Note: the PDK is modified. The flow below ran on ASAP7 with modified .lib files, in which the cells' delays, pin capacitances and power were randomly rescaled. The results are therefore not those of the original ASAP7. The other PDK files (.lef, .gds, wire RC) are unchanged.

$ cat src/rtl/monte_carlo_stat_array_pkg.sv
// ---------------------------------------------------------------------------
// mcstat_pkg
// Purpose : shared types and default widths for the Monte-Carlo statistics
//           array (top controller, per-lane engine sequencer, bus interface).
// Contents: default parameter constants, top and lane FSM state enums.
// ---------------------------------------------------------------------------
package mcstat_pkg;

  localparam int NUM_LANES_DEF = 4;
  localparam int MOVE_W_DEF    = 15;
  localparam int TOTAL_W_DEF   = 32;
  localparam int TRIAL_W_DEF   = 32;

  typedef enum logic [1:0] {
    IDLE   = 2'd0,
    RUN    = 2'd1,
    FINISH = 2'd2
  } top_state_t;

  typedef enum logic [1:0] {
    L_IDLE    = 2'd0,
    L_RST     = 2'd1,
    L_RUN     = 2'd2,
    L_COLLECT = 2'd3
  } lane_state_t;

endpackage

$ cat src/rtl/monte_carlo_stat_array_if.sv
// ---------------------------------------------------------------------------
// monte_carlo_stat_array_if
// Purpose : bundles the run-control, lane-engine and statistics signals of
//           monte_carlo_stat_array.
// Modports: master - run requester / lane engines (drives start, budget,
//                    lane_stuck, lane_move_count)
//           slave  - the statistics array itself
// Option  : MCSTAT_MIN_EN adds min_move_count.
// ---------------------------------------------------------------------------
interface monte_carlo_stat_array_if
  import mcstat_pkg::*;
#(
  parameter int NUM_LANES = NUM_LANES_DEF,
  parameter int MOVE_W    = MOVE_W_DEF,
  parameter int TOTAL_W   = TOTAL_W_DEF,
  parameter int TRIAL_W   = TRIAL_W_DEF
);

  logic                        start;
  logic [TRIAL_W-1:0]          trial_budget;
  logic [NUM_LANES-1:0]        lane_rst;
  logic                        rnd_rst;
  logic [NUM_LANES-1:0]        lane_stuck;
  logic [NUM_LANES*MOVE_W-1:0] lane_move_count;
  logic                        busy;
  logic                        done;
  logic [MOVE_W-1:0]           max_move_count;
  logic [TOTAL_W-1:0]          total_move_count;
  logic [TRIAL_W-1:0]          total_trial_count;
`ifdef MCSTAT_MIN_EN
  logic [MOVE_W-1:0]           min_move_count;
`endif

  modport master (
    output start, trial_budget, lane_stuck, lane_move_count,
`ifdef MCSTAT_MIN_EN
    input  min_move_count,
`endif
    input  lane_rst, rnd_rst, busy, done, max_move_count, total_move_count,
           total_trial_count
  );

  modport slave (
    input  start, trial_budget, lane_stuck, lane_move_count,
`ifdef MCSTAT_MIN_EN
    output min_move_count,
`endif
    output lane_rst, rnd_rst, busy, done, max_move_count, total_move_count,
           total_trial_count
  );

endinterface

$ cat src/rtl/monte_carlo_stat_array_lane.sv
// ---------------------------------------------------------------------------
// mcstat_lane
// Purpose : sequences one game-engine lane through reset, play and result
//           collection.
// Ports   : clk, rst (sync, active-high)
//           i_launch   - controller grants a new trial to this lane
//           i_stuck    - engine game-over flag (only looked at while playing)
//           i_accept   - collector took this lane's result
//           o_lane_rst - engine reset, high for the single L_RST cycle
//           o_idle     - lane free for a new trial
//           o_collect  - lane holds a finished result
//
// state     | meaning
// L_IDLE    | free, waiting for a launch
// L_RST     | engine held in reset for one cycle
// L_RUN     | engine playing, watching lane_stuck
// L_COLLECT | result waiting for the round-robin collector
// ---------------------------------------------------------------------------
module mcstat_lane
  import mcstat_pkg::*;
(
  input  logic clk,
  input  logic rst,
  input  logic i_launch,
  input  logic i_stuck,
  input  logic i_accept,
  output logic o_lane_rst,
  output logic o_idle,
  output logic o_collect
);

  lane_state_t r_state;
  lane_state_t w_state_nxt;

  always_ff @(posedge clk) begin
    if (rst) r_state <= L_IDLE;
    else     r_state <= w_state_nxt;
  end

  always_comb begin
    w_state_nxt = r_state;
    o_lane_rst  = 1'b0;
    o_idle      = 1'b0;
    o_collect   = 1'b0;
    case (r_state)
      L_IDLE: begin
        o_idle = 1'b1;
        if (i_launch) w_state_nxt = L_RST;
      end
      L_RST: begin
        o_lane_rst  = 1'b1;
        w_state_nxt = L_RUN;
      end
      L_RUN: begin
        if (i_stuck) w_state_nxt = L_COLLECT;
      end
      L_COLLECT: begin
        o_collect = 1'b1;
        if (i_accept) w_state_nxt = L_IDLE;
      end
      default: w_state_nxt = L_IDLE;
    endcase
  end

endmodule

$ cat src/rtl/monte_carlo_stat_array.sv
// ---------------------------------------------------------------------------
// monte_carlo_stat_array
// Purpose : runs a budget of Monte-Carlo game trials over NUM_LANES parallel
//           engines and accumulates total/max (optionally min) move counts.
// Ports   : clk, rst (sync, active-high)
//           bus (slave) - start/trial_budget, lane_rst/rnd_rst,
//                         lane_stuck/lane_move_count, busy/done, statistics
// Option  : define MCSTAT_MIN_EN to build min_move_count tracking.
//
// state  | meaning
// IDLE   | waiting for start, statistics held
// RUN    | launching trials and collecting results
// FINISH | single cycle, done pulse
// ---------------------------------------------------------------------------
module monte_carlo_stat_array
  import mcstat_pkg::*;
#(
  parameter int NUM_LANES = NUM_LANES_DEF,
  parameter int MOVE_W    = MOVE_W_DEF,
  parameter int TOTAL_W   = TOTAL_W_DEF,
  parameter int TRIAL_W   = TRIAL_W_DEF
) (
  input  logic                     clk,
  input  logic                     rst,
  monte_carlo_stat_array_if.slave  bus
);

  localparam int IDX_W = (NUM_LANES > 1) ? $clog2(NUM_LANES) : 1;

  top_state_t r_state;
  top_state_t w_state_nxt;

  logic [TRIAL_W-1:0]   r_budget;
  logic [TRIAL_W-1:0]   r_issued;
  logic [IDX_W-1:0]     r_rr_ptr;
  logic                 r_rnd_rst;
  logic [MOVE_W-1:0]    r_max;
  logic [TOTAL_W-1:0]   r_total;
  logic [TRIAL_W-1:0]   r_trials;
`ifdef MCSTAT_MIN_EN
  logic [MOVE_W-1:0]    r_min;
`endif

  logic [NUM_LANES-1:0] w_idle;
  logic [NUM_LANES-1:0] w_collect;
  logic [NUM_LANES-1:0] w_launch;
  logic [NUM_LANES-1:0] w_accept;
  logic [NUM_LANES-1:0] w_lane_rst;
  logic                 w_start_acc;
  logic                 w_can_launch;
  logic                 w_acc_vld;
  logic [IDX_W-1:0]     w_acc_idx;
  logic [MOVE_W-1:0]    w_acc_cnt;
  logic [TOTAL_W:0]     w_sum;

  assign w_start_acc  = (r_state == IDLE) && bus.start;
  assign w_can_launch = (r_state == RUN) && (r_issued < r_budget);

  // One launch per cycle, lowest idle lane first.
  always_comb begin : p_launch
    logic found;
    found    = 1'b0;
    w_launch = '0;
    for (int i = 0; i < NUM_LANES; i++) begin
      if (w_can_launch && !found && w_idle[i]) begin
        w_launch[i] = 1'b1;
        found       = 1'b1;
      end
    end
  end

  // Round-robin collector: search begins just after the last accepted lane.
  always_comb begin : p_collect
    int j;
    j         = 0;
    w_acc_vld = 1'b0;
    w_acc_idx = '0;
    w_accept  = '0;
    for (int k = 1; k <= NUM_LANES; k++) begin
      j = int'(r_rr_ptr) + k;
      if (j >= NUM_LANES) j = j - NUM_LANES;
      if (!w_acc_vld && w_collect[j]) begin
        w_acc_vld = 1'b1;
        w_acc_idx = IDX_W'(j);
      end
    end
    if (w_acc_vld) w_accept[w_acc_idx] = 1'b1;
  end

  assign w_acc_cnt = bus.lane_move_count[w_acc_idx*MOVE_W +: MOVE_W];
  // One extra bit catches the carry that triggers saturation.
  assign w_sum     = {1'b0, r_total} + (TOTAL_W+1)'(w_acc_cnt);

  always_ff @(posedge clk) begin
    if (rst) r_state <= IDLE;
    else     r_state <= w_state_nxt;
  end

  // All lanes idle also means nothing is left waiting in L_COLLECT.
  always_comb begin
    w_state_nxt = r_state;
    case (r_state)
      IDLE:    if (bus.start) w_state_nxt = RUN;
      RUN:     if ((r_issued == r_budget) && (&w_idle)) w_state_nxt = FINISH;
      FINISH:  w_state_nxt = IDLE;
      default: w_state_nxt = IDLE;
    endcase
  end

  always_ff @(posedge clk) begin
    if (rst) begin
      r_budget  <= '0;
      r_issued  <= '0;
      r_rr_ptr  <= '0;
      r_rnd_rst <= 1'b1;
      r_max     <= '0;
      r_total   <= '0;
      r_trials  <= '0;
`ifdef MCSTAT_MIN_EN
      r_min     <= '1;
`endif
    end else if (w_start_acc) begin
      r_budget  <= bus.trial_budget;
      r_issued  <= '0;
      r_rnd_rst <= 1'b0;
      r_max     <= '0;
      r_total   <= '0;
      r_trials  <= '0;
`ifdef MCSTAT_MIN_EN
      r_min     <= '1;
`endif
    end else begin
      if (|w_launch) r_issued <= r_issued + 1'b1;
      if (w_acc_vld) begin
        r_rr_ptr <= w_acc_idx;
        r_total  <= w_sum[TOTAL_W] ? '1 : w_sum[TOTAL_W-1:0];
        r_trials <= r_trials + 1'b1;
        if (w_acc_cnt > r_max) r_max <= w_acc_cnt;
`ifdef MCSTAT_MIN_EN
        if (w_acc_cnt < r_min) r_min <= w_acc_cnt;
`endif
      end
    end
  end

  for (genvar g = 0; g < NUM_LANES; g++) begin : g_lane
    mcstat_lane u_lane (
      .clk        (clk),
      .rst        (rst),
      .i_launch   (w_launch[g]),
      .i_stuck    (bus.lane_stuck[g]),
      .i_accept   (w_accept[g]),
      .o_lane_rst (w_lane_rst[g]),
      .o_idle     (w_idle[g]),
      .o_collect  (w_collect[g])
    );
  end

  assign bus.lane_rst          = w_lane_rst;
  assign bus.rnd_rst           = r_rnd_rst;
  assign bus.busy              = (r_state != IDLE);
  assign bus.done              = (r_state == FINISH);
  assign bus.max_move_count    = r_max;
  assign bus.total_move_count  = r_total;
  assign bus.total_trial_count = r_trials;
`ifdef MCSTAT_MIN_EN
  assign bus.min_move_count    = r_min;
`endif

endmodule

$ cat src/flat_wrapper.sv
// flat-port wrapper written by rule: the top's interface ports become plain ports
module monte_carlo_stat_array_flat import mcstat_pkg::*;
#(
  parameter int NUM_LANES = NUM_LANES_DEF,
  parameter int MOVE_W    = MOVE_W_DEF,
  parameter int TOTAL_W   = TOTAL_W_DEF,
  parameter int TRIAL_W   = TRIAL_W_DEF
)
  (clk, rst, bus_start, bus_trial_budget, bus_lane_stuck, bus_lane_move_count, bus_lane_rst, bus_rnd_rst, bus_busy, bus_done, bus_max_move_count, bus_total_move_count, bus_total_trial_count);
  monte_carlo_stat_array_if #(.NUM_LANES(NUM_LANES), .MOVE_W(MOVE_W), .TOTAL_W(TOTAL_W), .TRIAL_W(TRIAL_W)) bus_i ();
  input  logic clk;
  input  logic rst;
  input wire logic [$bits(bus_i.start)-1:0] bus_start;
  input wire logic [$bits(bus_i.trial_budget)-1:0] bus_trial_budget;
  input wire logic [$bits(bus_i.lane_stuck)-1:0] bus_lane_stuck;
  input wire logic [$bits(bus_i.lane_move_count)-1:0] bus_lane_move_count;
  output wire logic [$bits(bus_i.lane_rst)-1:0] bus_lane_rst;
  output wire logic [$bits(bus_i.rnd_rst)-1:0] bus_rnd_rst;
  output wire logic [$bits(bus_i.busy)-1:0] bus_busy;
  output wire logic [$bits(bus_i.done)-1:0] bus_done;
  output wire logic [$bits(bus_i.max_move_count)-1:0] bus_max_move_count;
  output wire logic [$bits(bus_i.total_move_count)-1:0] bus_total_move_count;
  output wire logic [$bits(bus_i.total_trial_count)-1:0] bus_total_trial_count;
  assign bus_i.start = bus_start;
  assign bus_i.trial_budget = bus_trial_budget;
  assign bus_i.lane_stuck = bus_lane_stuck;
  assign bus_i.lane_move_count = bus_lane_move_count;
  assign bus_lane_rst = bus_i.lane_rst;
  assign bus_rnd_rst = bus_i.rnd_rst;
  assign bus_busy = bus_i.busy;
  assign bus_done = bus_i.done;
  assign bus_max_move_count = bus_i.max_move_count;
  assign bus_total_move_count = bus_i.total_move_count;
  assign bus_total_trial_count = bus_i.total_trial_count;
  monte_carlo_stat_array #(.NUM_LANES(NUM_LANES), .MOVE_W(MOVE_W), .TOTAL_W(TOTAL_W), .TRIAL_W(TRIAL_W)) u_core (.clk(clk), .rst(rst), .bus(bus_i));
endmodule
$ cat config.mk
export PLATFORM = asap7
export DESIGN_NAME = monte_carlo_stat_array_flat
export DESIGN_NICKNAME = d
export VERILOG_FILES = /design/src/rtl/monte_carlo_stat_array_pkg.sv /design/src/rtl/monte_carlo_stat_array_if.sv /design/src/rtl/monte_carlo_stat_array_lane.sv /design/src/rtl/monte_carlo_stat_array.sv /design/src/flat_wrapper.sv
export SDC_FILE = /design/constraint.sdc
export NUM_CORES = 1
export LEC_CHECK = 0
export ABC_AREA = 1
export BC_NLDM_LIB_FILES = /design/modified/asap7sc7p5t_AO_RVT_FF_nldm_211120.lib /design/modified/asap7sc7p5t_INVBUF_RVT_FF_nldm_220122.lib /design/modified/asap7sc7p5t_OA_RVT_FF_nldm_211120.lib /design/modified/asap7sc7p5t_SIMPLE_RVT_FF_nldm_211120.lib /design/modified/asap7sc7p5t_SEQ_RVT_FF_nldm_220123.lib
export BUFFER_PORTS_ARGS = -buffer_cell BUFx4_ASAP7_75t_R
export CAP_MARGIN = 0
export CORE_MARGIN = 3
export CORE_UTILIZATION = 33
export CORNER = BC
export CTS_BUF_LIST = BUFx8_ASAP7_75t_R
export DETAILED_ROUTE_END_ITERATION = 6
export PLACE_DENSITY_LB_ADDON = 0.15
export SYNTH_ARGS = -nofsm -noshare
export SYNTH_HDL_FRONTEND = slang
export SYNTH_SLANG_ARGS = --single-unit
$ cat constraint.sdc
# times in ps, capacitances in fF
create_clock -name clk -period 500 [get_ports clk]
set_input_delay 100 -clock clk [delete_from_list [all_inputs] [get_ports clk]]
set_output_delay 100 -clock clk [all_outputs]
set_load 1 [all_outputs]
$ cat asap7_excerpts/config.mk
# From asap7/config.mk (excerpt)
# A value set with ?= is a default, which the design's own settings replace.
export DONT_USE_CELLS          = *x1p*_ASAP7* *xp*_ASAP7*
export DONT_USE_CELLS          += SDF* ICG*
export MIN_ROUTING_LAYER       ?= M2
export MIN_CLK_ROUTING_LAYER   ?= M4
export MAX_ROUTING_LAYER       ?= M7
$ cat asap7_excerpts/tech.lef
# From asap7/lef/asap7_tech_1x_201209.lef (excerpt)
LAYER M2
  TYPE ROUTING ;
  DIRECTION HORIZONTAL ;
  WIDTH 0.018 ;
  PITCH 0.045 0.036 ;
END M2
LAYER M3
  TYPE ROUTING ;
  DIRECTION VERTICAL ;
  PITCH 0.036 ;
  WIDTH 0.018 ;
END M3
LAYER M4
  TYPE ROUTING ;
  DIRECTION HORIZONTAL ;
  PITCH 0.048 ;
  WIDTH 0.024 ;
END M4
LAYER M5
  TYPE ROUTING ;
  DIRECTION VERTICAL ;
  PITCH 0.048 ;
  WIDTH 0.024 ;
END M5
LAYER M6
  TYPE ROUTING ;
  DIRECTION HORIZONTAL ;
  PITCH 0.064 ;
  WIDTH 0.032 ;
END M6
LAYER M7
  TYPE ROUTING ;
  DIRECTION VERTICAL ;
  PITCH 0.064 ;
  WIDTH 0.032 ;
  TYPE ROUTING ;
  DIRECTION VERTICAL ;
END M7
# From asap7/lef/asap7sc7p5t_28_R_1x_220121a.lef (excerpt)
SITE asap7sc7p5t
  CLASS CORE ;
  SIZE 0.054 BY 0.270 ;
END asap7sc7p5t
$ cat asap7_excerpts/setRC.tcl
# From asap7/setRC.tcl (excerpt)
# Resistance in kohm and capacitance in fF, per um of wire. Final timing uses extracted values instead.
set_layer_rc -layer M2 -resistance 4.62311E-02 -capacitance 1.84542E-01
set_layer_rc -layer M3 -resistance 3.63251E-02 -capacitance 1.53955E-01
set_layer_rc -layer M4 -resistance 2.03083E-02 -capacitance 1.89434E-01
set_layer_rc -layer M5 -resistance 1.93005E-02 -capacitance 1.71593E-01
set_layer_rc -layer M6 -resistance 1.18619E-02 -capacitance 1.76146E-01
set_layer_rc -layer M7 -resistance 1.25311E-02 -capacitance 1.47030E-01
set_wire_rc -signal -resistance 3.23151E-02 -capacitance 1.73323E-01
set_wire_rc -clock -resistance 5.13971E-02 -capacitance 1.44549E-01
$ cat asap7_excerpts/modified/cells.lib
/* modified .lib (not the original values) */
/* Excerpt of the modified library that the flow read. Cells: for some kinds of gate, the type with
   the most instances after synthesis (run 1). It also covers part of the worst setup path after
   layout (run 1). Delay tables are given for some arcs of that path, cut to the rows and columns
   near its slews and loads. Where several tables fit an arc's edges, the slowest sets its delay;
   tables that set no delay on this path are left out. The other tables are samples, cut to their
   first index points. All files have the units and conditions of the first. Other cells, attributes
   and tables are omitted. */
/* /design/modified/asap7sc7p5t_AO_RVT_FF_nldm_211120.lib (modified) */
library (asap7sc7p5t_AO_RVT_FF_nldm_211120) {
  delay_model : table_lookup;
  capacitive_load_unit (1,ff);
  leakage_power_unit : "1pW";
  time_unit : "1ps";
  voltage_unit : "1V";
  input_threshold_pct_fall : 50;
  input_threshold_pct_rise : 50;
  nom_voltage : 0.77;
  output_threshold_pct_fall : 50;
  output_threshold_pct_rise : 50;
  slew_lower_threshold_pct_fall : 10;
  slew_lower_threshold_pct_rise : 10;
  slew_upper_threshold_pct_fall : 90;
  slew_upper_threshold_pct_rise : 90;
  lu_table_template (delay_template_7x7_x1) {
    variable_1 : input_net_transition;
    variable_2 : total_output_net_capacitance;
  }
  power_lut_template (power_template_7x7_x1) {
    variable_1 : input_transition_time;
    variable_2 : total_output_net_capacitance;
  }
  cell (AOI21x1_ASAP7_75t_R) {
    area : 0.11664;
    leakage_power () {
      value : 84.0243;
    }
    pin (Y) {
      direction : output;
      function : "(!A1 * !B) + (!A2 * !B)";
      timing () {
        related_pin : "B";
        timing_sense : negative_unate;
        timing_type : combinational;
        when : "(A1 * !A2)";
        cell_rise (delay_template_7x7_x1) {
          index_1 ("20, 40, 80");
          index_2 ("2.88, 5.76");
          values ( \
            "15.736, 22.2563", \
            "20.3247, 27.8686", \
            "26.3237, 36.3055" \
          );
        }
      }
      internal_power () {
        related_pin : "B";
        when : "(!A1 * !A2)";
        rise_power (power_template_7x7_x1) {
          index_1 ("5, 10, 20");
          index_2 ("0.36, 0.72");
          values ( \
            "0.240352, 0.243891", \
            "0.236307, 0.23827", \
            "0.239448, 0.240151" \
          );
        }
      }
    }
    pin (A1) {
      direction : input;
      capacitance : 1.35137;
    }
    pin (A2) {
      direction : input;
      capacitance : 1.18785;
    }
    pin (B) {
      direction : input;
      capacitance : 1.35337;
    }
  }
}
/* /design/modified/asap7sc7p5t_INVBUF_RVT_FF_nldm_220122.lib (modified) */
library (asap7sc7p5t_INVBUF_RVT_FF_nldm_211120) {
  lu_table_template (delay_template_7x7_x1) {
    variable_1 : input_net_transition;
    variable_2 : total_output_net_capacitance;
  }
  cell (BUFx2_ASAP7_75t_R) {
    area : 0.0729;
    leakage_power () {
      value : 73.9318;
    }
    pin (Y) {
      direction : output;
      function : "A";
    }
    pin (A) {
      direction : input;
      capacitance : 0.571272;
    }
  }
  cell (BUFx6f_ASAP7_75t_R) {
    area : 0.1458;
    pin (Y) {
      direction : output;
      function : "A";
      timing () {
        related_pin : "A";
        timing_sense : positive_unate;
        timing_type : combinational;
        cell_rise (delay_template_7x7_x1) {
          index_1 ("40, 80, 160");
          index_2 ("5.76, 11.52, 23.04");
          values ( \
            "23.189, 26.5766, 32.7055", \
            "28.3967, 31.8974, 38.0359", \
            "34.8386, 38.5358, 44.7794" \
          );
        }
      }
    }
    pin (A) {
      direction : input;
      capacitance : 1.31983;
    }
  }
  cell (INVx1_ASAP7_75t_R) {
    area : 0.04374;
    leakage_power () {
      value : 28.0499;
    }
    pin (Y) {
      direction : output;
      function : "!A";
    }
    pin (A) {
      direction : input;
      capacitance : 0.540136;
    }
  }
  cell (INVx3_ASAP7_75t_R) {
    area : 0.0729;
    pin (Y) {
      direction : output;
      function : "!A";
      timing () {
        related_pin : "A";
        timing_sense : negative_unate;
        timing_type : combinational;
        cell_fall (delay_template_7x7_x1) {
          index_1 ("10, 20, 40");
          index_2 ("1.44, 2.88, 5.76, 11.52, 23.04");
          values ( \
            "5.90866, 7.833, 10.8887, 16.2564, 27.1275", \
            "7.33101, 9.96681, 13.999, 20.2218, 31.039", \
            "9.09605, 12.5557, 17.984, 26.2762, 38.9388" \
          );
        }
      }
    }
    pin (A) {
      direction : input;
      capacitance : 1.54797;
    }
  }
}
/* /design/modified/asap7sc7p5t_OA_RVT_FF_nldm_211120.lib (modified) */
library (asap7sc7p5t_OA_RVT_FF_nldm_211120) {
  lu_table_template (delay_template_7x7_x1) {
    variable_1 : input_net_transition;
    variable_2 : total_output_net_capacitance;
  }
  cell (OA21x2_ASAP7_75t_R) {
    area : 0.10206;
    leakage_power () {
      value : 89.9787;
    }
    pin (Y) {
      direction : output;
      function : "(A1 * B) + (A2 * B)";
      timing () {
        related_pin : "A1";
        timing_sense : positive_unate;
        timing_type : combinational;
        cell_rise (delay_template_7x7_x1) {
          index_1 ("5, 10, 20");
          index_2 ("1.44, 2.88, 5.76");
          values ( \
            "19.8829, 23.1, 28.6104", \
            "21.7408, 24.9586, 30.4648", \
            "25.3028, 28.4875, 33.9825" \
          );
        }
      }
    }
    pin (A1) {
      direction : input;
      capacitance : 0.729661;
    }
    pin (A2) {
      direction : input;
      capacitance : 0.765218;
    }
    pin (B) {
      direction : input;
      capacitance : 0.750859;
    }
  }
}
/* /design/modified/asap7sc7p5t_SIMPLE_RVT_FF_nldm_211120.lib (modified) */
library (asap7sc7p5t_SIMPLE_RVT_FF_nldm_250407) {
  lu_table_template (delay_template_7x7) {
    variable_1 : input_net_transition;
    variable_2 : total_output_net_capacitance;
  }
  power_lut_template (power_template_7x7) {
    variable_1 : input_transition_time;
    variable_2 : total_output_net_capacitance;
  }
  cell (AND3x1_ASAP7_75t_R) {
    area : 0.08748;
    cell_leakage_power : 47.7169;
    leakage_power () {
      value : 47.7169;
    }
    pin (Y) {
      direction : output;
      function : "(A * B * C)";
      timing () {
        related_pin : "A";
        timing_sense : positive_unate;
        timing_type : combinational;
        cell_rise (delay_template_7x7) {
          index_1 ("5, 10, 20");
          index_2 ("0.72, 1.44, 2.88");
          values ( \
            "24.0516, 27.9606, 34.6354", \
            "25.969, 29.8563, 36.5208", \
            "29.7699, 33.6775, 40.3631" \
          );
        }
      }
    }
    pin (A) {
      direction : input;
      capacitance : 0.56839;
    }
    pin (B) {
      direction : input;
      capacitance : 0.532829;
    }
    pin (C) {
      direction : input;
      capacitance : 0.561513;
    }
  }
  cell (MAJx2_ASAP7_75t_R) {
    area : 0.13122;
    cell_leakage_power : 111.202;
    leakage_power () {
      value : 111.202;
    }
    pin (Y) {
      direction : output;
      function : "(A * B) + (A * C) + (B * C)";
      timing () {
        related_pin : "A";
        timing_sense : positive_unate;
        timing_type : combinational;
        cell_rise (delay_template_7x7) {
          index_1 ("5, 10");
          index_2 ("1.44, 2.88");
          values ( \
            "17.4156, 20.1101", \
            "18.9292, 21.6195" \
          );
        }
      }
    }
    pin (A) {
      direction : input;
      capacitance : 0.706295;
    }
    pin (B) {
      direction : input;
      capacitance : 1.33825;
    }
    pin (C) {
      direction : input;
      capacitance : 1.15245;
    }
  }
  cell (NAND2x1_ASAP7_75t_R) {
    area : 0.08748;
    cell_leakage_power : 47.4648;
    leakage_power () {
      value : 47.4648;
    }
    pin (Y) {
      direction : output;
      function : "(!A) + (!B)";
      timing () {
        related_pin : "A";
        timing_sense : negative_unate;
        timing_type : combinational;
        cell_rise (delay_template_7x7) {
          index_1 ("5, 10, 20, 40");
          index_2 ("1.44, 2.88");
          values ( \
            "11.8062, 16.5157", \
            "13.8039, 18.5454", \
            "17.776, 22.7044", \
            "23.6828, 30.1044" \
          );
        }
      }
    }
    pin (A) {
      direction : input;
      capacitance : 0.992662;
    }
    pin (B) {
      direction : input;
      capacitance : 0.994106;
    }
  }
  cell (NOR2x1_ASAP7_75t_R) {
    area : 0.08748;
    cell_leakage_power : 42.2031;
    leakage_power () {
      value : 42.2031;
    }
    pin (Y) {
      direction : output;
      function : "(!A * !B)";
      timing () {
        related_pin : "B";
        timing_sense : negative_unate;
        timing_type : combinational;
        cell_fall (delay_template_7x7) {
          index_1 ("10, 20, 40");
          index_2 ("0.72, 1.44, 2.88, 5.76, 11.52, 23.04");
          values ( \
            "6.02968, 7.71147, 10.6923, 16.4729, 27.8648, 50.5407", \
            "7.48875, 9.71253, 13.2688, 19.1346, 30.5674, 53.2916", \
            "9.44877, 12.3394, 17.0063, 24.271, 36.0233, 58.7632" \
          );
        }
      }
      internal_power () {
        related_pin : "B";
        rise_power (power_template_7x7) {
          index_1 ("5, 10");
          index_2 ("0.72, 1.44");
          values ( \
            "0.303044, 0.310047", \
            "0.295258, 0.301065" \
          );
        }
      }
    }
    pin (A) {
      direction : input;
      capacitance : 1.11123;
    }
    pin (B) {
      direction : input;
      capacitance : 1.12627;
    }
  }
  cell (NOR3x1_ASAP7_75t_R) {
    area : 0.16038;
    pin (Y) {
      direction : output;
      function : "(!A * !B * !C)";
      timing () {
        related_pin : "B";
        timing_sense : negative_unate;
        timing_type : combinational;
        cell_fall (delay_template_7x7) {
          index_1 ("10, 20");
          index_2 ("2.88, 5.76");
          values ( \
            "12.9052, 18.7205", \
            "15.5301, 21.3703" \
          );
        }
      }
    }
    pin (A) {
      direction : input;
      capacitance : 1.46393;
    }
    pin (B) {
      direction : input;
      capacitance : 1.42442;
    }
    pin (C) {
      direction : input;
      capacitance : 1.38434;
    }
  }
  cell (OR5x1_ASAP7_75t_R) {
    area : 0.11664;
    cell_leakage_power : 56.8717;
    leakage_power () {
      value : 56.8717;
    }
    pin (Y) {
      direction : output;
      function : "(A) + (B) + (C) + (D) + (E)";
      timing () {
        related_pin : "A";
        timing_sense : positive_unate;
        timing_type : combinational;
        cell_rise (delay_template_7x7) {
          index_1 ("5, 10");
          index_2 ("0.72, 1.44, 2.88");
          values ( \
            "16.3747, 19.3003, 24.6094", \
            "18.4496, 21.3748, 26.6967" \
          );
        }
      }
    }
    pin (A) {
      direction : input;
      capacitance : 0.561667;
    }
    pin (B) {
      direction : input;
      capacitance : 0.517253;
    }
    pin (C) {
      direction : input;
      capacitance : 0.515269;
    }
    pin (D) {
      direction : input;
      capacitance : 0.515671;
    }
    pin (E) {
      direction : input;
      capacitance : 0.556033;
    }
  }
  cell (XOR2x2_ASAP7_75t_R) {
    area : 0.16038;
    cell_leakage_power : 149.834;
    leakage_power () {
      value : 149.834;
    }
    pin (Y) {
      direction : output;
      function : "(A * !B) + (!A * B)";
      timing () {
        related_pin : "A";
        timing_sense : non_unate;
        timing_type : combinational;
        cell_rise (delay_template_7x7) {
          index_1 ("5, 10, 20");
          index_2 ("1.44, 2.88");
          values ( \
            "31.451, 34.9709", \
            "33.4488, 36.9744", \
            "36.9233, 40.4518" \
          );
        }
      }
    }
    pin (A) {
      direction : input;
      capacitance : 0.876327;
    }
    pin (B) {
      direction : input;
      capacitance : 0.951931;
    }
  }
}
/* /design/modified/asap7sc7p5t_SEQ_RVT_FF_nldm_220123.lib (modified) */
library (asap7sc7p5t_SEQ_RVT_FF_nldm_220123) {
  lu_table_template (delay_template_7x7) {
    variable_1 : input_net_transition;
    variable_2 : total_output_net_capacitance;
  }
  power_lut_template (passive_power_template_7x1) {
    variable_1 : input_transition_time;
  }
  cell (DFFHQNx1_ASAP7_75t_R) {
    area : 0.2916;
    leakage_power () {
      value : 135.628;
    }
    pin (QN) {
      direction : output;
      function : "IQN";
      timing () {
        related_pin : "CLK";
        timing_sense : non_unate;
        timing_type : rising_edge;
        cell_rise (delay_template_7x7) {
          index_1 ("10, 20, 40");
          index_2 ("5.76, 11.52, 23.04");
          values ( \
            "75.0251, 97.5448, 140.401", \
            "78.6622, 101.162, 144.031", \
            "83.8918, 106.391, 149.267" \
          );
        }
      }
    }
    pin (CLK) {
      direction : input;
      capacitance : 0.53767;
      internal_power () {
        when : "(!D * !QN)";
        fall_power (passive_power_template_7x1) {
          index_1 ("5, 10");
          values ( \
            "0.408765, 0.405466" \
          );
        }
      }
    }
    pin (D) {
      direction : input;
      capacitance : 0.639991;
    }
    ff (IQN,IQNN) {
      clocked_on : "CLK";
      next_state : "!D";
    }
  }
}
The following results are with the modified .lib, not the original.
The excerpt's cells in the synthesized netlist (run 1)
cells by type
  library cell      count  area (µm²)
  NOR2x1            376    32.892
  INVx1             367    16.053
  AOI21x1           167    19.479
  DFFHQNx1          156    45.490
  NAND2x1           127    11.110
  NOR3x1            109    17.481
  AND3x1            51     4.461
  BUFx2             46     3.353
  XOR2x2            36     5.774
  OA21x2            34     3.470
  BUFx6f            6      0.875
  MAJx2             6      0.787
  OR5x1             6      0.700
  INVx3             2      0.146
  other types (28)  240    28.577
  all cells         1,729  190.648

Slew, load and delay along the final worst setup path (run 1)
Loads are pin plus wire capacitance. Wire resistance can move a delay away from a plain table lookup.

start of the path
  path type = reg-to-reg
  clock arrival at the launching flip-flop = 59.9 ps

arcs
  library cell  arc        edges         wire delay to the input (ps)  input slew (ps)  load (fF)  cell delay (ps)  arrival at the output (ps)
  DFFHQNx1      CLK to QN  rise to rise  0.0                           18.1             6.40       80.3             140.2
  NOR2x1        A to Y     rise to fall  0.1                           65.9             3.43       23.7             164.1
  NOR2x1        B to Y     fall to rise  0.2                           28.4             2.59       14.6             178.9
  NOR3x1        B to Y     rise to fall  0.2                           19.7             3.77       17.1             196.1
  NOR2x2        A to Y     fall to rise  0.3                           28.3             5.49       14.4             210.8
  INVx3         A to Y     rise to fall  0.4                           19.9             6.45       14.5             225.7
  NOR3x1        C to Y     fall to rise  0.4                           19.0             1.18       10.7             236.8
  NOR2x1        A to Y     rise to fall  0.1                           16.4             10.17      27.4             264.2
  BUFx6f        A to Y     fall to fall  0.9                           49.3             24.87      31.9             297.0
  AOI21x1       B to Y     fall to rise  9.3                           42.9             4.69       25.3             331.6
  NOR2x1        B to Y     rise to fall  0.7                           35.1             5.99       23.1             355.3
  NOR2x1        B to Y     fall to rise  0.6                           33.0             3.97       19.0             375.0
  NOR2x1        B to Y     rise to fall  0.3                           28.9             3.59       16.2             391.5
  NAND2x1       B to Y     fall to rise  0.6                           21.5             1.25       15.0             407.0
  NOR2x1        B to Y     rise to fall  0.1                           19.0             2.45       11.8             419.0
  NAND2x1       A to Y     fall to rise  0.2                           15.9             2.57       19.8             439.1
  AOI21x1       A1 to Y    rise to fall  0.3                           26.2             2.30       13.0             452.4
  NOR2x2        B to Y     fall to rise  0.2                           16.5             7.56       14.9             467.5
  INVx3         A to Y     rise to fall  0.3                           23.4             2.10       8.8              476.7
  NAND2x2       B to Y     fall to rise  0.2                           10.9             10.76      24.0             500.8
  BUFx6f        A to Y     rise to rise  2.4                           50.0             11.09      26.7             529.9
  AOI21x1       A1 to Y    rise to fall  2.8                           20.3             0.77       8.6              541.3

end of the path
  arrival time = 541.4 ps
  required time = 557.7 ps
  path slack = 16.4 ps

The following results are with the modified .lib, not the original.
==> impl_metrics.json, run 1 <==
{
  "run_status": "completed",
  "antenna_cells": 0,
  "die_w_um": 30.04,
  "yosys.area_share.simple_pct": 38.55,
  "vias": 13867,
  "grtUsagem4_pct": 2.544,
  "syn2layout_area_growth_pct": 16.11,
  "grt_pass1_vias": 13141,
  "worstHoldStart": "u_core.bus.total_trial_count[27]",
  "yosys.area.top_type": "DFFHQNx1",
  "cp_data_required_time_ps": 558,
  "use_m2_pct": 13.69,
  "synth_comb_area_leader": "simple AND/OR/NAND/NOR gates",
  "syn_area_um2": 190.6,
  "nets": 2024,
  "drt_iter0_drc": 157,
  "track_usage_pct": 6.443,
  "cts_sinks": 156,
  "clk_latency_ps": 61,
  "layout-drive-gt1-share_pct": 21.32,
  "ir_worst_vdd_mv": 3.484,
  "yosysSeqAreaShare_pct": 23.86,
  "yosys-top-cells-area": "DFFHQNx1 24%, NOR2x1 17%, AOI21x1 10%, NOR3x1 9.2%, INVx1 8.4%",
  "placed_area_um2": 213.7,
  "wl_per_cell_um": 2.292,
  "drt_drc_violations_left": 0,
  "tightest_slew_ps": 146.6,
  "gp_congestion": 0.5642,
  "skew_ps": 4.998,
  "cts_buffers": 17,
  "rr_startpoint": "u_core.g_lane[3].u_lane.r_state[1]",
  "hold_viol_final": 0,
  "rows": 88,
  "ys_dominant_reg_cell": "DFFHQNx1",
  "port_buffers": 184,
  "async_reset_ff_share_pct": 0,
  "totalWireLength_mm": 4.843,
  "setup-violations-final": 0,
  "grt_use_m3_pct": 12.88,
  "dieArea_um2": 902.1,
  "syn_nets": 1829,
  "hpwlAfterDp_mm": 3.976,
  "ys_ff_latch": 156,
  "cp-end-kind": "flip-flop",
  "powerDensity_nw_per_um2": 9388,
  "slew_violations": 0,
  "routed_via_density": 6.563,
  "synth_compound_area_share_pct": 21.97,
  "period_share_pct": 96.73,
  "maxCapViolCount": 0,
  "clock_path_buffers": 2,
  "crit_path_start_kind": "flip-flop",
  "synthAdderAreaFrac_pct": 0.5200,
  "top_usage_layer": "M2",
  "startpoint": "u_core.g_lane[3].u_lane.r_state[1]",
  "grt_remaining_overflow": 0,
  "firstDrtPassIters": 4,
  "htreeDepth": 4,
  "synth_cell_types": 42,
  "hp-class": "flip-flop to flip-flop",
  "yosysWarnings": 1,
  "final_common_cell": "NOR2x1",
  "cts-root-buf": "BUFx8",
  "max_slew_margin_pct": 54.18,
  "n_fill_cell": 3019,
  "cts_tree": "done",
  "die_h_um": 30.04,
  "final_area_um2": 221.4,
  "grt_first_pass_wirelength_mm": 7.240,
  "p_leak_nw": 120.3,
  "synth_top_cell_area_share_pct": 23.86,
  "initial_core_util_pct": 33.47,
  "clk_pin_slew_ps": 18,
  "utilization_pct": 38.86,
  "path_max_fanout": 16,
  "fmax_ghz": 2.068,
  "grt_max_degree": 52,
  "syn-instance-count": 1729,
  "drtAntennaViolNets": 0,
  "io_pins": 185,
  "final_cell_mix": "373 x NOR2x1, 368 x INVx1, 184 x BUFx4",
  "synth-xor-area-share_pct": 3.365,
  "worstSetupPathType": "flip-flop to flip-flop",
  "syn_area_per_cell_um2": 0.1103,
  "min_period_ps": 483.6,
  "core_area_um2": 569.7,
  "crit_arrival_ps": 541
}
kinds of logic after synthesis:
kind of cell    after synthesis
flops                       156
buf+inv                     441
simple gates                726
xor+xnor                     40
fa+ha+maj                     7
compound gates              359
report_power, final:
part           switching [mW]  internal [mW]  total [mW]
sequential             0.0314          0.287       0.318
clock                   0.218          0.163       0.381
combinational           0.995          0.384        1.38
through the flow:
step | total power [mW] | std cells | hold slack, ps | worst slack [ps] | TNS, ps
6_report | 2.078 | 2113 | 46.90 | 16.36 | 0
5_1_grt | 2.182 | 2113 | 42.50 | -0.4340 | -1.032
4_1_cts | 2.079 | 2101 | 43.84 | 16.02 | 0
3_5_place_dp | 1.692 | 2069 | 46.88 | 11.46 | 0
3_3_place_gp | 1.690 | 2069 | 46.48 | 15.73 | 0
2_1_floorplan | 1.455 | 1729 | 45.62 | 11.19 | 0
per-layer routing:
metal	wire length [um]	part of all wire [%]
M7	0	0
M6	0	0
M5	238	4.9
M3	2308	48
M2	1931	40
M4	364	7.5
cells in the mapped netlist, drive strengths merged, types with 6 or more instances:
master and number:
OAI21 20, BUF 68, AOI22 13, DFFHQN 156, OA211 12, AO21 59, NOR2 385, OR5 6
AOI21 167, NOR3 110, OA21 34, AOI211 7, INV 373, AOI221 8, NAND3 7, MAJ 6
AO22 33, AND5 7, XOR2 36, NAND2 132, AND2 18, AND3 51
timing repair:
action                     CTS  global route
setup buffers                0            11
setup endpoints to repair    0            35
gates resized for setup      0             6
hold buffers                 0             0
worst max-delay path: stages, from the launching register on:
cell	delay [ps]
DFFHQNx1	80
NOR2x1	24
NOR2x1	15
NOR3x1	17
NOR2x2	14
INVx3	14
NOR3x1	11
NOR2x1	27
BUFx6f	32
AOI21x1	25
NOR2x1	23
NOR2x1	19
NOR2x1	16
NAND2x1	15
NOR2x1	12
NAND2x1	20
AOI21x1	13
NOR2x2	15
INVx3	9
NAND2x2	24
BUFx6f	27
AOI21x1	9
sequential cells by signal, summed over array words and instances (netlist names):
| name | cells |
|---|---|
| u_core.bus.rnd_rst | 1 |
| u_core.bus.total_move_count | 32 |
| u_core.r_state | 2 |
| u_core.r_budget | 32 |
| u_core.bus.total_trial_count | 32 |
| u_core.g_lane.u_lane.r_state | 8 |
| u_core.r_rr_ptr | 2 |
| u_core.bus.max_move_count | 15 |
| u_core.r_issued | 32 |
layout make-up:
class	instances	area (um2)	share of cell area, %
Multi-Input combinational cell	1133	123.2	55.64
Sequential cell	156	45.49	20.55
Timing Repair Buffer	243	24.84	11.22
Inverter	373	16.49	7.449
Tap cell	176	5.132	2.318
Clock inverter	15	3.266	1.475
Clock buffer	17	2.974	1.344
worst paths after layout:
check,end,slack [ps],cells past startpoint
worst max-delay path,u_core.bus.total_move_count[14],16,21
worst min-delay path,u_core.bus.total_trial_count[27],47,1
worst max register to register,u_core.bus.total_move_count[14],16,21
worst min register to register,u_core.bus.total_trial_count[27],47,1
No activity file was read; power rests on OpenSTA's default activity.
==> inputs of run 2 (changes only) <==
--- a/config.mk
+++ b/config.mk
@@ -9,6 +9,7 @@
 export BC_NLDM_LIB_FILES = /design/modified/asap7sc7p5t_AO_RVT_FF_nldm_211120.lib /design/modified/asap7sc7p5t_INVBUF_RVT_FF_nldm_220122.lib /design/modified/asap7sc7p5t_OA_RVT_FF_nldm_211120.lib /design/modified/asap7sc7p5t_SIMPLE_RVT_FF_nldm_211120.lib /design/modified/asap7sc7p5t_SEQ_RVT_FF_nldm_220123.lib
 export BUFFER_PORTS_ARGS = -buffer_cell BUFx4_ASAP7_75t_R
 export CAP_MARGIN = 0
+export CORE_ASPECT_RATIO = 0.8
 export CORE_MARGIN = 3
 export CORE_UTILIZATION = 33
 export CORNER = BC
The following results are with the modified .lib, not the original.
==> run 2 against run 1 <==
Net effect: combinational power is 4% higher; non-clock buffer count is 25 higher; core utilization is 0.88 points higher; critical path depth is 2 higher; sequential cell count stayed put; critical path type unchanged.
==> impl_metrics.json, run 2 (synthesis results as in run 1) <==
{
  "worstSetupPathType": "flip-flop to flip-flop",
  "cts_sinks": 156,
  "total_power_mw": 2.142,
  "wl_m4_um": 458,
  "firstDrtPassIters": 4,
  "final_area_um2": 224.6,
  "antenna_cells": 0,
  "final_common_cell": "NOR2x1",
  "layout-drive-gt1-share_pct": 22.28,
  "power_frac_seq_pct": 14.8,
  "slew_violations": 0,
  "crit_arrival_ps": 528,
  "grt_pass1_vias": 13225,
  "ir_worst_vdd_mv": 5.174,
  "period_share_pct": 96.37,
  "r2r_cells": 23,
  "nets": 2049,
  "initial_core_util_pct": 33.73,
  "cts_tree": "done",
  "fmax_ghz": 2.075,
  "hpwlAfterDp_mm": 4.032,
  "hold_viol_final": 0,
  "clock_path_buffers": 2,
  "die_w_um": 32.87,
  "wl_m3_mm": 2.155,
  "port_buffers": 184,
  "min_period_ps": 481.9,
  "p_leak_nw": 122.5,
  "powerDensity_nw_per_um2": 9538,
  "stdcell_count": 2157,
  "finalHoldWorstSlack_ps": 47.05,
  "cp-end-kind": "flip-flop",
  "dieArea_um2": 903.9,
  "rrSetupSlack_ps": 18,
  "m2_length_mm": 2.081,
  "syn2layout_area_growth_pct": 17.81,
  "gp_congestion": 0.5500,
  "cp_data_required_time_ps": 546,
  "vias": 14236,
  "p_int_mw": 0.8800,
  "placed_area_um2": 214.1,
  "tightest_slew_ps": 133.7,
  "max_slew_margin_pct": 58.20,
  "io_pins": 185,
  "totalWireLength_mm": 4.925,
  "routed_via_density": 6.600,
  "rsz0062_at_grt": "yes",
  "combPwrFrac_pct": 67.2,
  "crit_path_start_kind": "flip-flop",
  "drt_drc_violations_left": 0,
  "swShare_pct": 58.91,
  "skew_ps": 7.247,
  "reg2reg_to": "u_core.bus.max_move_count[2]",
  "startpoint": "u_core.r_rr_ptr[0]",
  "track_usage_pct": 6.506,
  "rows": 78,
  "drt_iter0_drc": 193,
  "clk_pin_slew_ps": 17,
  "grt_first_pass_wirelength_mm": 7.366,
  "path_max_fanout": 14,
  "clkPwrFrac_pct": 17.9,
  "grt_max_degree": 52,
  "post-place-cells": 2087,
  "maxCapViolCount": 0,
  "setup_slack_ps": 18.13,
  "cts-root-buf": "BUFx8",
  "wl_per_cell_um": 2.283,
  "cts_buffers": 17,
  "run_status": "completed",
  "p_switching_mw": 1.262,
  "htreeDepth": 4,
  "setup-violations-final": 0,
  "dpl_worst_slack_ps": -5.348,
  "drtAntennaViolNets": 0,
  "die_h_um": 27.50,
  "grt_remaining_overflow": 0,
  "hp-class": "flip-flop to flip-flop",
  "worstSetupEndpoint": "u_core.bus.max_move_count[2]",
  "rr_startpoint": "u_core.r_rr_ptr[0]",
  "clk_latency_ps": 63,
  "final_cell_mix": "374 x NOR2x1, 366 x INVx1, 184 x BUFx4",
  "core_area_um2": 565.2
}
-- run 2: cell type report --
| type | count | area (um2) |
|---|---|---|
| fillers | 2978 | 340.6 |
| multi-input cells | 1133 | 123.1 |
| flip-flops and latches | 156 | 45.49 |
| repair buffers | 268 | 27.09 |
| inverters | 373 | 16.50 |
| well taps | 196 | 5.715 |
| clock inverters | 14 | 3.776 |
| clock buffers | 17 | 2.974 |
-- run 2: worst min path at each step --
| stage | from | end | slack [ps] | depth (start not counted) |
|---|---|---|---|---|
| after floorplan | u_core.bus.total_trial_count[27] | u_core.bus.total_trial_count[27] | 46 | 1 |
| after global placement | u_core.bus.total_trial_count[27] | u_core.bus.total_trial_count[27] | 47 | 1 |
| after detailed placement | u_core.bus.total_trial_count[27] | u_core.bus.total_trial_count[27] | 47 | 1 |
| after CTS | bus_trial_budget[11] | u_core.r_budget[11] | 43 | 2 |
| after global routing | bus_trial_budget[17] | u_core.r_budget[17] | 41 | 2 |
| final | u_core.bus.total_trial_count[27] | u_core.bus.total_trial_count[27] | 47 | 1 |
-- run 2: worst max-delay path, cell delays in order (launching register included) --
cell,delay [ps]
DFFHQNx1,54
BUFx6f,23
BUFx3,20
NOR3x1,8
NOR2x1,17
NOR2x2,14
NOR2x2,14
NAND2x2,14
NOR2x2,13
AOI21x1,28
BUFx6f,28
NAND2x1,14
AOI21x1,17
NOR2x1,22
INVx1,23
AOI22x1,13
NAND2x1,24
NOR2x1,12
NAND2x1,15
NOR2x1,12
NOR2x2,19
BUFx3,27
NOR3x1,11
NOR3x1,9
-- run 2: what timing repair did --
| item | in CTS | in global routing |
|---|---|---|
| hold buffers | 0 | 0 |
| setup buffers | 0 | 38 |
| setup endpoints to repair | 0 | 47 |
| resized for setup | 0 | 4 |
-- run 2: power by group through the flow --
stage	clock network [mW]	registers [mW]	logic, mW
finish	0.384	0.318	1.44
global route	0.412	0.320	1.52
CTS	0.395	0.318	1.37
detailed placement	0	0.328	1.37
global placement	0	0.328	1.36
floorplan	0	0.314	1.14
-- run 2: per-stage QoR --
stage | util, % | TNS (ps)
after floorplan | - | 0
after global placement | 37.88 | -0.06656
after detailed placement | 37.88 | -8.639
after CTS | 39.08 | 0
after global routing | 39.74 | -0.6067
final | 39.74 | 0
-- run 2: metal layers --
layer | share of wire (%) | global-route usage, %
M7 | 0 | 0
M6 | 0 | 0
M5 | 4.6 | 2.388
M4 | 9.3 | 3.019
M3 | 44 | 11.79
M2 | 42 | 14.75
==> inputs of run 3 (changes only) <==
--- a/config.mk
+++ b/config.mk
@@ -7,7 +7,6 @@
 export LEC_CHECK = 0
 export ABC_AREA = 1
 export BC_NLDM_LIB_FILES = /design/modified/asap7sc7p5t_AO_RVT_FF_nldm_211120.lib /design/modified/asap7sc7p5t_INVBUF_RVT_FF_nldm_220122.lib /design/modified/asap7sc7p5t_OA_RVT_FF_nldm_211120.lib /design/modified/asap7sc7p5t_SIMPLE_RVT_FF_nldm_211120.lib /design/modified/asap7sc7p5t_SEQ_RVT_FF_nldm_220123.lib
-export BUFFER_PORTS_ARGS = -buffer_cell BUFx4_ASAP7_75t_R
 export CAP_MARGIN = 0
 export CORE_ASPECT_RATIO = 0.8
 export CORE_MARGIN = 3
@@ -15,6 +14,7 @@
 export CORNER = BC
 export CTS_BUF_LIST = BUFx8_ASAP7_75t_R
 export DETAILED_ROUTE_END_ITERATION = 6
+export DONT_BUFFER_PORTS = 1
 export PLACE_DENSITY_LB_ADDON = 0.15
 export SYNTH_ARGS = -nofsm -noshare
 export SYNTH_HDL_FRONTEND = slang
The following results are with the modified .lib, not the original.
==> run 3 against run 2 <==
Net effect: sequential cell count did not move; clock power rose by 7.6%; register-to-register slack improved by 4 ps; sequential share of layout area rose by 2.1 points; critical path depth fell by 2; setup slack improved by 3.9 ps; die area did not move; final cell count fell by 9.9%; non-clock buffer count fell by 213; clock-buffer cell count did not move; combinational power fell by 9.7%; critical endpoint is now u_core.bus.max_move_count[10].
==> impl_metrics.json, run 3 (synthesis results as in run 1) <==
{
  "r2r_cells": 21,
  "swShare_pct": 61.54,
  "max_stage_delay_ps": 81,
  "multiInputGateArea_um2": 122.9,
  "cts_tree": "done",
  "cts_sinks": 156,
  "die_h_um": 27.50,
  "hpwlAfterDp_mm": 4.010,
  "track_usage_pct": 6.395,
  "antenna_cells": 0,
  "worstSetupPathType": "flip-flop to flip-flop",
  "clkPwrFrac_pct": 20.3,
  "io_pins": 185,
  "grt_pass1_vias": 12282,
  "cp-end-kind": "flip-flop",
  "die_w_um": 32.87,
  "nets": 1835,
  "holdPathStages": 1,
  "worstHoldStart": "bus_trial_budget[9]",
  "ir_worst_vdd_mv": 4.880,
  "crit_arrival_ps": 525,
  "vias": 13287,
  "clk_pin_slew_ps": 20,
  "tightest_slew_ps": 187.8,
  "fmax_ghz": 2.092,
  "p_int_mw": 0.7822,
  "cp_data_required_time_ps": 547,
  "skew_ps": 6.395,
  "wl_per_cell_um": 2.491,
  "reg2reg_to": "u_core.bus.max_move_count[10]",
  "firstDrtPassIters": 4,
  "p_leak_nw": 106.5,
  "cts_buffers": 17,
  "routed_via_density": 6.835,
  "setup-violations-final": 0,
  "period_share_pct": 95.59,
  "p_switching_mw": 1.252,
  "rsz0062_at_grt": "no",
  "regArea_um2": 45.49,
  "max_slew_margin_pct": 41.32,
  "final.setup.tns_ps": 0,
  "clock_path_buffers": 2,
  "htreeDepth": 4,
  "crit_path_start_kind": "flip-flop",
  "final_common_cell": "NOR2x1",
  "total_power_mw": 2.034,
  "rrSetupSlack_ps": 22,
  "final_cell_mix": "375 x NOR2x1, 366 x INVx1, 167 x AOI21x1",
  "maxCapViolCount": 0,
  "clk_latency_ps": 63,
  "layout-drive-gt1-share_pct": 12.76,
  "grt_remaining_overflow": 0,
  "gp_congestion": 0.5422,
  "min_period_ps": 477.9,
  "powerDensity_nw_per_um2": 9984,
  "totalWireLength_mm": 4.843,
  "power_frac_seq_pct": 15.6,
  "cts-root-buf": "BUFx8",
  "n_fill_cell": 2907,
  "rr_startpoint": "u_core.g_lane[1].u_lane.r_state[1]",
  "path_common_cell": "NOR2x1",
  "holdBufCountCts": 0,
  "path_max_fanout": 10,
  "rows": 78,
  "core_area_um2": 565.2,
  "drt_iter0_drc": 261,
  "hold_viol_final": 0,
  "slowest_stage": "DFFHQNx1",
  "drtAntennaViolNets": 0,
  "slew_violations": 0,
  "dieArea_um2": 903.9,
  "combPwrFrac_pct": 64.1,
  "hp-class": "primary input to flip-flop",
  "grt_max_degree": 49,
  "syn2layout_area_growth_pct": 6.875,
  "drt_drc_violations_left": 0,
  "run_status": "completed",
  "initial_core_util_pct": 33.73,
  "port_buffers": 0,
  "grt_first_pass_wirelength_mm": 7.160,
  "path_cells": "NOR2x2 -> NOR2x1 -> NOR2x1 -> NOR2x1 -> NOR3x1 -> AO21x1 -> NOR2x1 -> BUFx3 -> NOR2x1 -> AOI22x1 -> NAND2x1 -> NOR2x1 -> AOI21x1 -> NAND2x1 -> NOR2x1 -> INVx1 -> OAI21x1 -> NOR2x2 -> BUFx3 -> NOR3x1 -> NOR3x1",
  "min_to": "u_core.r_budget[9]"
}
-- run 3: changes by cell type in the layout (fill, tap and decap cells not counted), moves of 2 or more --
| cell | change |
|---|---|
| BUFx3 | -27 |
| BUFx4 | -184 |
| CKINVDCx10 | +2 |
| CKINVDCx11 | +2 |
| CKINVDCx6p67 | -6 |
| CKINVDCx8 | +2 |
| CKINVDCx9p33 | +2 |
| NOR2x2 | -2 |
-- run 3: final cells by class --
type,instances,area share [%]
Multi-Input combinational cell,1132,60.29
Clock inverter,15,2.225
Sequential cell,156,22.33
Clock buffer,17,1.460
Inverter,373,8.100
Timing Repair Buffer,55,2.791
Tap cell,196,2.805
-- run 3: per-stage QoR --
step	util [%]	hold slack [ps]	area, um2	worst slack (ps)	instances
after floorplan	-	45.62	190.6	11.19	1729
after global placement	34.45	46.80	194.7	5.767	1897
after detailed placement	34.45	46.96	194.7	2.021	1897
after CTS	35.77	22.35	202.2	7.136	1929
after global routing	36.05	21.72	203.8	3.334	1944
final	36.05	28.14	203.8	22.07	1944
-- run 3: power by group through the flow --
stage | combinational, mW | clock (mW) | sequential [mW]
2_1_floorplan | 1.14 | 0 | 0.314
3_3_place_gp | 1.29 | 0 | 0.328
3_5_place_dp | 1.30 | 0 | 0.328
4_1_cts | 1.30 | 0.422 | 0.318
5_1_grt | 1.38 | 0.438 | 0.319
6_report | 1.30 | 0.413 | 0.318
-- run 3: repair_timing --
item,CTS,global route
setup buffers,0,15
setup endpoints to repair,0,44
resized for setup,0,1
-- run 3: how the worst max path moves through the flow --
| stage | startpoint | slack [ps] | cells past startpoint | to |
|---|---|---|---|---|
| 6_report | u_core.g_lane[1].u_lane.r_state[1] | 22 | 21 | u_core.bus.max_move_count[10] |
| 2_1_floorplan | u_core.r_rr_ptr[0] | 11 | 26 | u_core.bus.total_move_count[19] |
| 3_5_place_dp | u_core.r_rr_ptr[0] | 2 | 25 | u_core.bus.total_move_count[7] |
| 5_1_grt | u_core.g_lane[1].u_lane.r_state[1] | 3 | 24 | u_core.bus.max_move_count[9] |
| 3_3_place_gp | u_core.r_rr_ptr[0] | 6 | 25 | u_core.bus.total_move_count[7] |
| 4_1_cts | u_core.r_rr_ptr[0] | 7 | 25 | u_core.bus.total_move_count[7] |
-- run 3: worst max-delay path: cells and delay by family, from the launching register on --
family                 cells  cell delay (ps)
DFF                        1               81
AOI/OAI and AO/OA          4               61
and+or+nand+nor           14              228
buffers and inverters      3               79
-- run 3: layer usage --
layer | up-vias | GRT usage [%] | share of wire [%] | wire length, um
M3 | 541 | 11.14 | 42 | 2040
M7 | - | 0 | 0 | 0
M2 | 7135 | 14.14 | 41 | 2007
M1 | 5446 | - | - | -
M4 | 161 | 3.636 | 10 | 506
M5 | 4 | 2.668 | 5.9 | 285
M6 | 0 | 0 | 0.083 | 4
